**config.mk**
```make
export PLATFORM = ihp-sg13g2
export DESIGN_NAME = mem_stage
export DESIGN_NICKNAME = d
export VERILOG_FILES = /design/src/rtl/mem_stage.sv
export SDC_FILE = /design/constraint.sdc
export NUM_CORES = 1
export LEC_CHECK = 0
export BUFFER_PORTS_ARGS = -buffer_cell sg13g2_buf_2
export CORE_MARGIN = 17
export CORE_UTILIZATION = 50
export CTS_BUF_LIST = sg13g2_buf_8
export CTS_CLUSTER_SIZE = 4
export DETAILED_ROUTE_END_ITERATION = 6
export PLACE_DENSITY = 0.92
export SLEW_MARGIN = 25
export SYNTH_ARGS = -nofsm -noshare
export SYNTH_HDL_FRONTEND = slang
export SYNTH_SLANG_ARGS = --single-unit
export TNS_END_PERCENT = 20
```
**constraint.sdc**
```tcl
create_clock -name clk_i -period 4 [get_ports clk_i]
set_input_delay 0.8 -clock clk_i [delete_from_list [all_inputs] [get_ports clk_i]]
set_output_delay 0.8 -clock clk_i [all_outputs]
set_load 0.03 [all_outputs]
```
**src/rtl/mem_stage.sv**
```systemverilog
// Memory stage: drives a req/gnt/rvalid data bus for loads/stores, stalls upstream
// while an access is outstanding, and registers the MEM/WB results.
typedef enum logic [3:0] {
  OP_OTHER, OP_ADD,
  OP_LB, OP_LH, OP_LW, OP_LBU, OP_LHU,
  OP_SB, OP_SH, OP_SW
} alu_ctrl_e;

module mem_stage #(
  parameter int              XLEN     = 32,
  parameter logic [XLEN-1:0] RESET_PC = 32'h8000_0000
) (
  input  logic            clk_i,
  input  logic            rst_i,
  input  logic            tb_update_i,
  input  logic [XLEN-1:0] pcM_i,
  input  logic [XLEN-1:0] instrM_i,
  input  alu_ctrl_e       operationM_i,
  input  logic [XLEN-1:0] rdM_data_i,
  input  logic [4:0]      rdM_addr_i,
  input  logic            rdM_wr_ena_i,
  input  logic            memM_wr_ena_i,
  input  logic [XLEN-1:0] memM_addr_i,
  input  logic [XLEN-1:0] memM_wr_data_i,
  output logic            dmem_req_o,
  output logic            dmem_we_o,
  output logic [XLEN-1:0] dmem_addr_o,
  output logic [3:0]      dmem_be_o,
  output logic [XLEN-1:0] dmem_wdata_o,
  input  logic            dmem_gnt_i,
  input  logic            dmem_rvalid_i,
  input  logic [XLEN-1:0] dmem_rdata_i,
  output logic            stall_o,
  output logic [XLEN-1:0] forwM_data_o,
  output logic [XLEN-1:0] pcM_o,
  output logic [XLEN-1:0] instrM_o,
  output logic [XLEN-1:0] rdM_data_o,
  output logic [4:0]      rdM_addr_o,
  output logic            rdM_wr_ena_o,
  output logic            misaligned_o,
  output logic            tb_update_o
);

  typedef enum logic [1:0] {IDLE, REQ, WAIT_RESP} state_e;

  state_e          state, state_nxt;
  logic [1:0]      off;
  logic            is_load, is_store, is_half, is_word, misaligned, mem_op;
  logic [XLEN-1:0] lane, load_data;

  assign off          = memM_addr_i[1:0];
  assign is_load      = operationM_i inside {OP_LB, OP_LH, OP_LW, OP_LBU, OP_LHU};
  assign is_store     = memM_wr_ena_i;
  assign is_half      = operationM_i inside {OP_LH, OP_LHU, OP_SH};
  assign is_word      = operationM_i inside {OP_LW, OP_SW};
  assign misaligned   = (is_half & off[0]) | (is_word & (off != 2'b00));
  assign mem_op       = (is_load | is_store) & ~misaligned;

  assign dmem_we_o    = is_store;
  assign dmem_addr_o  = {memM_addr_i[XLEN-1:2], 2'b00};
  assign forwM_data_o = rdM_data_i;
  assign lane         = dmem_rdata_i >> {off, 3'b000};

  always_comb begin
    dmem_be_o    = 4'b1111;
    dmem_wdata_o = memM_wr_data_i;
    case (operationM_i)
      OP_SB, OP_LB, OP_LBU: begin
        dmem_be_o    = 4'b0001 << off;
        dmem_wdata_o = {4{memM_wr_data_i[7:0]}};
      end
      OP_SH, OP_LH, OP_LHU: begin
        dmem_be_o    = 4'b0011 << off;
        dmem_wdata_o = {2{memM_wr_data_i[15:0]}};
      end
      default: ;
    endcase
  end

  always_comb begin
    load_data = lane;
    case (operationM_i)
      OP_LB:   load_data = {{24{lane[7]}}, lane[7:0]};
      OP_LH:   load_data = {{16{lane[15]}}, lane[15:0]};
      OP_LBU:  load_data = {24'd0, lane[7:0]};
      OP_LHU:  load_data = {16'd0, lane[15:0]};
      default: ;
    endcase
  end

  always_ff @(posedge clk_i or posedge rst_i) begin
    if (rst_i) state <= IDLE;
    else       state <= state_nxt;
  end

  always_comb begin
    state_nxt = state;
    case (state)
      IDLE: if (mem_op) begin
        if (dmem_gnt_i) state_nxt = is_store ? IDLE : WAIT_RESP;
        else            state_nxt = REQ;
      end
      REQ:       if (dmem_gnt_i) state_nxt = is_store ? IDLE : WAIT_RESP;
      WAIT_RESP: if (dmem_rvalid_i) state_nxt = IDLE;
      default:   state_nxt = IDLE;
    endcase
  end

  // A granted store completes in the grant cycle; a load waits for rvalid.
  always_comb begin
    dmem_req_o = 1'b0;
    stall_o    = 1'b0;
    case (state)
      IDLE: begin
        dmem_req_o = mem_op;
        stall_o    = mem_op & ~(dmem_gnt_i & is_store);
      end
      REQ: begin
        dmem_req_o = 1'b1;
        stall_o    = ~(dmem_gnt_i & is_store);
      end
      WAIT_RESP: stall_o = ~dmem_rvalid_i;
      default: ;
    endcase
  end

  always_ff @(posedge clk_i or posedge rst_i) begin
    if (rst_i) begin
      pcM_o        <= RESET_PC;
      instrM_o     <= 32'h0000_0013;
      rdM_data_o   <= '0;
      rdM_addr_o   <= '0;
      rdM_wr_ena_o <= 1'b0;
      misaligned_o <= 1'b0;
      tb_update_o  <= 1'b0;
    end else if (!stall_o) begin
      pcM_o        <= pcM_i;
      instrM_o     <= instrM_i;
      rdM_addr_o   <= rdM_addr_i;
      rdM_data_o   <= is_load ? load_data : rdM_data_i;
      rdM_wr_ena_o <= rdM_wr_ena_i & ~misaligned;
      misaligned_o <= (is_load | is_store) & misaligned;
      tb_update_o  <= tb_update_i;
    end else begin
      rdM_wr_ena_o <= 1'b0;
      misaligned_o <= 1'b0;
      tb_update_o  <= 1'b0;
    end
  end

endmodule

```
==> impl_metrics.yaml, run 1 <==
worst_setup_path:
  start_kind: "primary input"
  critPathCapture: "dmem_wdata_o[18]"
  critPathSlowestCell: "or2_1"
  worst-setup-path-type: "in -> out"
  crit_start: "operationM_i[0]"
  r2r_start: "state[1]$_DFFE_PP0P_"
  r2r-end: "pcM_o[10]$_DFFE_PP0N_"
  arrival_ns: 2.21
  crit_path_end_kind: "primary output"
  crit_required_ns: 3.20
  path_cells: "buf_2, buf_1, nand2_1, mux2_1, o21ai_1, or2_1, buf_1, mux2_1, buf_2"
  worst_r2r_path_depth: 8
  worstPathMaxFanout: 8
  rrSetupSlack_ns: 2.18
  slowest_delay_ns: 0.24
synthesis:
  synth_top_area_share_pct: 48.6
  synthFlopType: "dfrbpq_1"
  ys_ff_latch: 106
  synthCells: 553
  yosysMostFrequentCell: "mux2_1"
  yosysSeqAreaShare_pct: 48.6
  yosys-top-cells-count: "mux2_1, dfrbpq_1, buf_1, nand2_1, a22oi_1"
  synth_top_cells_by_area: "dfrbpq_1, mux2_1, buf_1"
  ys_types: 32
  synth_area_per_cell_um2: 19.3
  synth_area_leader_cell: "dfrbpq_1"
  syn_area_um2: 10700
  yosysWarnings: 1
layout:
  nNetsFinal: 1080
  instances_no_fill: 876
  drive_gt1_share_pct: 42.9
  areaGrowthSynthToFinish_pct: 26.9
  diodes: 0
  num-fill-cells: 1019
  stdcell_area_um2: 13600
clock_tree:
  cts_sinks: 106
  numCtsBuffers: 17
  cts_tree: "done"
  htreeDepth: 4
  ctsResizeCount: 0
  clk_pin_slew_worst_paths_ns: 0.03
  cts_buffer_depth: 2
  cts_setup_buffers: 0
  cts_root_buf: "buf_8"
  ctsHoldBuffers: 0
  clock_latency_ns: 0.23
sta:
  fmax_ghz: 0.332
  fin_skew_ns: 0.00612
  layout_setup_ws_ns: 0.987
  relSlewSlack_pct: 83.4
  tightest_slew_ns: 0.417
  final_hold_viol_count: 0
  tns_ns: 0
  period_minus_slack_ns: 3.01
  rsz0062_at_grt: "no"
  drv_fanout: 1
  slew_violations: 0
  min_period_over_period_pct: 75.3
  setup_viol: 0
pwr:
  power_uw: 3340
  ir_worst_vdd_v: 0.00164
  p_leak_uw: 0.569
  power_density_nw_per_um2: 246
route:
  vias: 5180
  final_antenna_net_count: 0
  viasPerCell: 5.91
  detail_route.wl_per_cell_um: 34.6
  dr.pass1.iters: 4
  drc_errors: 0
  drt_iter0_drc: 302
  routed_wl_mm: 30.3
status:
  violations: "fanout limit"
  status: "finished, violations left"
floorplanning:
  row_count: 38
  tap_cells: 0
  dieArea_um2: 32500
  io_pins: 415
  die_w_um: 180
  core_region_area_um2: 21000
  die_h_um: 180
  start_util_pct: 51.0
global_routing:
  gr-usage-all-layers_pct: 11.9
  antenna_found_initial: 0
  grt_pass1_vias: 5360
  grt_max_degree: 17
  grt_pass1_wl_mm: 43.5
  grt_overflow_total: 0
place:
  post-place-ws_ns: 0.998
  port_buffers: 352
  gp_congestion: 0.613
  placed_area_um2: 13100
  dp_hpwl_mm: 26.2
  dp_cells: 853
min_path:
  min_path_type: "reg -> reg"
run:
  drv_cap: 0
-- cells in the final DEF (no fill, tap or decap), types with 2 or more instances in the layout --
| cell type | instances |
|---|---|
| a21oi_1 | 12 |
| a22oi_1 | 33 |
| and2_1 | 9 |
| and3_1 | 2 |
| buf_1 | 57 |
| buf_2 | 352 |
| buf_8 | 17 |
| dfrbpq_1 | 106 |
| inv_1 | 26 |
| mux2_1 | 145 |
| nand2_1 | 41 |
| nand2b_1 | 12 |
| nand3_1 | 10 |
| nor2_1 | 8 |
| nor2b_1 | 4 |
| nor3_1 | 2 |
| o21ai_1 | 23 |
| or2_1 | 4 |
| tielo | 2 |
-- worst min path at each step --
stage                                     startpoint                         end  slack, ns  cells past startpoint
after floorplan              instrM_o[0]$_DFFE_PP1N_     instrM_o[0]$_DFFE_PP1N_       0.30                      1
after global placement     rdM_data_o[5]$_DFFE_PP0N_   rdM_data_o[5]$_DFFE_PP0N_       0.31                      1
after detailed placement  rdM_data_o[21]$_DFFE_PP0N_  rdM_data_o[21]$_DFFE_PP0N_       0.31                      1
after CTS                   instrM_o[13]$_DFFE_PP0N_    instrM_o[13]$_DFFE_PP0N_       0.32                      1
after global routing           pcM_o[11]$_DFFE_PP0N_       pcM_o[11]$_DFFE_PP0N_       0.33                      1
final                     rdM_data_o[12]$_DFFE_PP0N_  rdM_data_o[12]$_DFFE_PP0N_       0.32                      1
-- stage by stage --
step | utilization (%) | hold WS [ns]
after floorplan | - | 0.299
after global placement | 62.7 | 0.307
after detailed placement | 62.7 | 0.309
after CTS | 64.7 | 0.319
after global routing | 64.7 | 0.326
final | 64.7 | 0.315
-- routing by layer --
metal / global-route usage (%) / vias to the layer above / routed length [um]
Metal5: 0 / - / 0
Metal4: 0.453 / 0 / 926
Metal3: 17.4 / 157 / 12500
Metal2: 31.6 / 2465 / 16900
Metal1: - / 2558 / -
-- area by class of cell --
type	instances	area [um^2]	area share (%)
clock buffer	17	401	2.96
inverter	22	127	0.936
multi-input combinational	314	4190	30.9
clock inverter	6	32.7	0.241
tie	2	14.5	0.107
sequential	106	5190	38.3
timing repair buffer	409	3610	26.6
-- registers in the layout, summed over array words and instances (netlist names) --
register / count
instrM_o: 32
pcM_o: 32
rdM_data_o: 32
rdM_addr_o: 5
state: 2
misaligned_o: 1
rdM_wr_ena_o: 1
tb_update_o: 1
-- kinds of logic after synthesis --
family / share of synthesized area (%)
flops: 48.6
compound gates: 6.71
other cells: 0.0679
xor+xnor: 0.136
buf+inv: 12.1
mux: 24.6
simple gates: 7.76
-- where the power goes --
part           internal [uW]  switching, uW  total (uW)
Sequential              1720           81.7        1800
Clock                    315            254         569
Combinational            417            549         966
-- worst max-delay path: cells and delay by family --
kind            cells  cell delay, ns
compound gates      1            0.16
simple gates        2            0.32
buf+inv             4            0.59
mux                 2            0.34
Power figures use the tool's default switching activity.
==> inputs of run 2 (changes only) <==
--- a/config.mk
+++ b/config.mk
@@ -7,11 +7,11 @@
 export LEC_CHECK = 0
 export BUFFER_PORTS_ARGS = -buffer_cell sg13g2_buf_2
 export CORE_MARGIN = 17
-export CORE_UTILIZATION = 50
+export CORE_UTILIZATION = 42
 export CTS_BUF_LIST = sg13g2_buf_8
 export CTS_CLUSTER_SIZE = 4
 export DETAILED_ROUTE_END_ITERATION = 6
-export PLACE_DENSITY = 0.92
+export PLACE_DENSITY = 0.83
 export SLEW_MARGIN = 25
 export SYNTH_ARGS = -nofsm -noshare
 export SYNTH_HDL_FRONTEND = slang
==> constraint.sdc (replaced) <==
create_clock -name clk_i -period 2.76 [get_ports clk_i]
set_input_delay 0.552 -clock clk_i [delete_from_list [all_inputs] [get_ports clk_i]]
set_output_delay 0.552 -clock clk_i [all_outputs]
set_load 0.03 [all_outputs]
==> impl_metrics.yaml, run 2 (synthesis gave the netlist of run 1 again) <==
layout:
  num-fill-cells: 1340
  diodes: 0
  final_util_pct: 55.2
  final_common_cell: "buf_2"
  areaGrowthSynthToFinish_pct: 27.1
  drive_gt1_share_pct: 43.3
  nNetsFinal: 1082
  reg_top3: "instrM_o: 32 flops, pcM_o: 32 flops, rdM_data_o: 32 flops"
  final_cell_mix: "buf_2, mux2_1, dfrbpq_1"
  instances_no_fill: 878
worst_setup_path:
  path_buf_inv: 4
  path_cells: "buf_2, buf_1, nand2_1, mux2_1, o21ai_1, or2_1, buf_1, mux2_1, buf_2"
  worst-setup-path-type: "in -> out"
  arrival_ns: 1.92
  worstPathMaxFanout: 8
  slowest_delay_ns: 0.22
  rrSetupSlack_ns: 1.22
  crit_required_ns: 2.21
  crit_path_end_kind: "primary output"
  cp_top_family: "buffers and inverters"
  start_kind: "primary input"
  critPathSlowestCell: "buf_1"
sta:
  final_hold_viol_count: 0
  slew_violations: 0
  min_period_over_period_pct: 89.4
  setup_viol: 0
  drv_fanout: 1
  period_minus_slack_ns: 2.47
  rsz0062_at_grt: "no"
  tightest_slew_ns: 0.421
  relSlewSlack_pct: 83.2
  tns_ns: 0
  fin_skew_ns: 0.00468
  fmax_ghz: 0.405
clock_tree:
  ctsHoldBuffers: 0
  numCtsBuffers: 17
  cts_root_buf: "buf_8"
  clock_latency_ns: 0.23
  cts_buffer_depth: 2
  cts_tree: "done"
  htreeDepth: 4
  cts_sinks: 106
  cts_setup_buffers: 0
  ctsResizeCount: 0
  clk_pin_slew_worst_paths_ns: 0.03
pwr:
  power_switching_uw: 1270
  power_uw: 4830
  power_density_nw_per_um2: 355
  internal_power_uw: 3560
  seq_power_share_pct: 54.0
  sw_frac_of_total_pct: 26.3
  clkPwrFrac_pct: 17.0
  p_leak_uw: 0.789
  ir_worst_vdd_v: 0.00576
  pwr-share-comb_pct: 29.1
min_path:
  min_path_type: "reg -> reg"
route:
  routed-wl-metal3_mm: 12.5
  detail_route.wl_per_cell_um: 34.6
  dr.pass1.iters: 4
  viasPerCell: 5.67
  drc_errors: 0
  drt_iter0_drc: 315
  vias: 4977
  wl_metal2_mm: 17.2
  routed_wl_mm: 30.4
  final_antenna_net_count: 0
  wl_metal4_um: 740
floorplanning:
  die_h_um: 194
  tap_cells: 0
  core_region_area_um2: 24600
  dieArea_um2: 37500
  die_w_um: 194
  row_count: 41
  start_util_pct: 43.4
  io_pins: 415
global_routing:
  grt_pass1_wl_mm: 41.8
  antenna_found_initial: 0
  grt_max_degree: 17
  gr-usage-all-layers_pct: 10.2
  grt_pass1_vias: 5202
  grt_overflow_total: 0
place:
  dp_hpwl_mm: 26.6
  port_buffers: 352
  gp_congestion: 0.618
  dp_cells: 855
status:
  status: "finished, violations left"
  violations: "fanout limit"
run:
  drv_cap: 0
## run 2: worst paths after layout
check                                         start                          to  cells past startpoint
setup / recovery                    operationM_i[0]            dmem_wdata_o[21]                      9
setup reg to reg               state[1]$_DFFE_PP0P_       pcM_o[13]$_DFFE_PP0N_                      7
hold / removal             instrM_o[15]$_DFFE_PP0N_    instrM_o[15]$_DFFE_PP0N_                      1
min in group asynchronous                     rst_i    instrM_o[25]$_DFFE_PP0N_                      2
hold reg to reg            instrM_o[15]$_DFFE_PP0N_    instrM_o[15]$_DFFE_PP0N_                      1
max in group asynchronous                     rst_i  rdM_data_o[23]$_DFFE_PP0N_                      5
## run 2: final cells by class
type	instances	area [um^2]	area share, %
Sequential cell	106	5190	38.2
Multi-Input combinational cell	314	4190	30.9
Clock buffer	17	401	2.95
Clock inverter	6	32.7	0.240
Tie cell	2	14.5	0.107
Inverter	22	127	0.935
Timing Repair Buffer	411	3630	26.7
## run 2: worst reg2reg max path, stage delays in order, from the launching register on
cell      delay, ns
dfrbpq_1       0.25
or2_1          0.11
o21ai_1        0.05
a21oi_1        0.16
buf_2          0.18
buf_1          0.19
buf_1          0.26
mux2_1         0.21
## run 2: metal layers
metal	vias up	track usage [%]	part of all wire [%]
Metal1	2561	-	-
Metal2	2323	26.2	57
Metal3	93	15.4	41
Metal4	0	0.142	2.4
Metal5	-	0	0
## run 2: power groups by stage
stage	clock network, uW	registers, uW	logic [uW]
2_1_floorplan	0	2910	698
3_3_place_gp	0	2620	1390
5_1_grt	880	2630	1470
4_1_cts	833	2610	1410
6_report	818	2600	1400
3_5_place_dp	0	2620	1410
## run 2: metrics by stage
stage	instance area (um^2)	hold WS, ns	worst slack (ns)
2_1_floorplan	10700	0.299	0.178
3_3_place_gp	13200	0.307	0.362
3_5_place_dp	13200	0.309	0.317
4_1_cts	13600	0.318	0.314
5_1_grt	13600	0.326	0.182
6_report	13600	0.316	0.292
==> inputs of run 3 (changes only) <==
--- a/config.mk
+++ b/config.mk
@@ -7,11 +7,10 @@
 export LEC_CHECK = 0
 export BUFFER_PORTS_ARGS = -buffer_cell sg13g2_buf_2
 export CORE_MARGIN = 17
-export CORE_UTILIZATION = 42
-export CTS_BUF_LIST = sg13g2_buf_8
+export CORE_UTILIZATION = 41
 export CTS_CLUSTER_SIZE = 4
 export DETAILED_ROUTE_END_ITERATION = 6
-export PLACE_DENSITY = 0.83
+export PLACE_DENSITY = 0.81
 export SLEW_MARGIN = 25
 export SYNTH_ARGS = -nofsm -noshare
 export SYNTH_HDL_FRONTEND = slang
==> impl_metrics.yaml, run 3 (synthesis gave the netlist of run 1 again) <==
route:
  wl_metal4_mm: 1.12
  vias: 5004
  routed_wl_mm: 30.6
  wl_metal2_mm: 17.4
  drc_errors: 0
  drt_iter0_drc: 272
  viasPerCell: 5.71
  final_antenna_net_count: 0
  routed-wl-metal3_mm: 12.1
  dr.pass1.iters: 6
  detail_route.wl_per_cell_um: 34.9
clock_tree:
  cts_setup_buffers: 0
  cts_tree: "done"
  cts_buffer_depth: 2
  clk_pin_slew_worst_paths_ns: 0.03
  ctsResizeCount: 0
  cts_sinks: 106
  ctsHoldBuffers: 0
  clock_latency_ns: 0.29
  htreeDepth: 4
  numCtsBuffers: 17
  cts_root_buf: "buf_8"
sta:
  setup_viol: 0
  fin_skew_ns: 0.00749
  tns_ns: 0
  relSlewSlack_pct: 83.2
  slew_violations: 0
  rsz0062_at_grt: "no"
  fmax_ghz: 0.400
  drv_fanout: 1
  tightest_slew_ns: 0.421
  min_period_over_period_pct: 90.5
  period_minus_slack_ns: 2.50
  final_hold_viol_count: 0
layout:
  nNetsFinal: 1081
  diodes: 0
  areaGrowthSynthToFinish_pct: 30.3
  final_cell_mix: "buf_2, mux2_1, dfrbpq_1"
  final_common_cell: "buf_2"
  drive_gt1_share_pct: 43.4
  reg_top3: "instrM_o: 32 flops, pcM_o: 32 flops, rdM_data_o: 32 flops"
floorplanning:
  core_region_area_um2: 25500
  start_util_pct: 41.9
  tap_cells: 0
  io_pins: 415
  row_count: 42
  die_w_um: 195
  dieArea_um2: 38200
  die_h_um: 195
worst_setup_path:
  critPathSlowestCell: "or2_1"
  crit_required_ns: 2.21
  path_cells: "buf_2, buf_1, nand2_1, mux2_1, o21ai_1, or2_1, buf_1, mux2_1, buf_2"
  arrival_ns: 1.95
  worstPathMaxFanout: 7
  start_kind: "primary input"
  slowest_delay_ns: 0.21
  worst-setup-path-type: "in -> out"
  crit_path_end_kind: "primary output"
global_routing:
  grt_max_degree: 17
  gr-usage-all-layers_pct: 10.3
  metal3_usage_pct: 14.5
  grt_use_metal4_pct: 0.498
  use_metal2_pct: 27.8
  grt_pass1_vias: 5293
  grt_overflow_total: 0
  grt_pass1_wl_mm: 43.5
  antenna_found_initial: 0
  busiest_layer: "Metal2"
pwr:
  power_density_nw_per_um2: 382
  p_leak_uw: 0.828
  ir_worst_vdd_v: 0.00516
  power_uw: 5320
status:
  violations: "fanout limit"
  status: "finished, violations left"
place:
  gp_congestion: 0.613
  port_buffers: 352
  dp_hpwl_mm: 26.5
run:
  drv_cap: 0
min_path:
  min_path_type: "reg -> reg"
run 3: changes by cell type in the layout (fill, tap and decap cells not counted):
| cell | change |
|---|---|
| buf_1 | -2 |
| buf_16 | +16 |
| buf_2 | +1 |
| buf_8 | -16 |
run 3: layer usage:
| layer | share of wire, % | up-vias |
|---|---|---|
| Metal5 | 0 | - |
| Metal4 | 3.7 | 0 |
| Metal3 | 39 | 137 |
| Metal2 | 57 | 2311 |
| Metal1 | - | 2556 |
run 3: path summary, 6_finish.rpt:
path                                     startpoint                         end  slack, ns  depth (start not counted)
max in group asynchronous                     rst_i  rdM_data_o[29]$_DFFE_PP0N_       1.52                          5
min in group asynchronous                     rst_i        pcM_o[2]$_DFFE_PP0N_       0.59                          2
min reg2reg                instrM_o[22]$_DFFE_PP0N_    instrM_o[22]$_DFFE_PP0N_       0.31                          1
max                                 operationM_i[0]            dmem_wdata_o[23]       0.26                          9
max reg2reg                    state[1]$_DFFE_PP0P_    instrM_o[20]$_DFFE_PP0N_       1.18                          6
min                        instrM_o[22]$_DFFE_PP0N_    instrM_o[22]$_DFFE_PP0N_       0.31                          1
run 3: area by class of cell:
cell class                 count  area, um^2
multi-input combinational    314        4190
tie                            2        14.5
timing repair buffer         410        3620
sequential                   106        5190
clock buffer                  17         749
clock inverter                 6        32.7
inverter                      22         127
fill                        1413       11600
run 3: per-stage QoR:
step                std cells  cell area [um^2]  hold WS (ns)  util, %  setup WS [ns]
floorplan                 554             10700         0.299        -          0.178
global placement          854             13200         0.308     51.5          0.273
detailed placement        854             13200         0.309     51.5          0.259
CTS                       877             13900         0.318     54.6          0.255
global route              877             13900         0.321     54.6          0.143
finish                    877             13900         0.314     54.6          0.263
run 3: worst max-delay path, delay by kind of cell:
family	cells	cell delay, ns
muxes	2	0.34
buffers and inverters	4	0.57
and+or+nand+nor	2	0.29
AOI/OAI and AO/OA	1	0.20
run 3: power by group:
group	switching, uW	internal [uW]
clock	433	873
combinational	791	607
sequential	117	2500
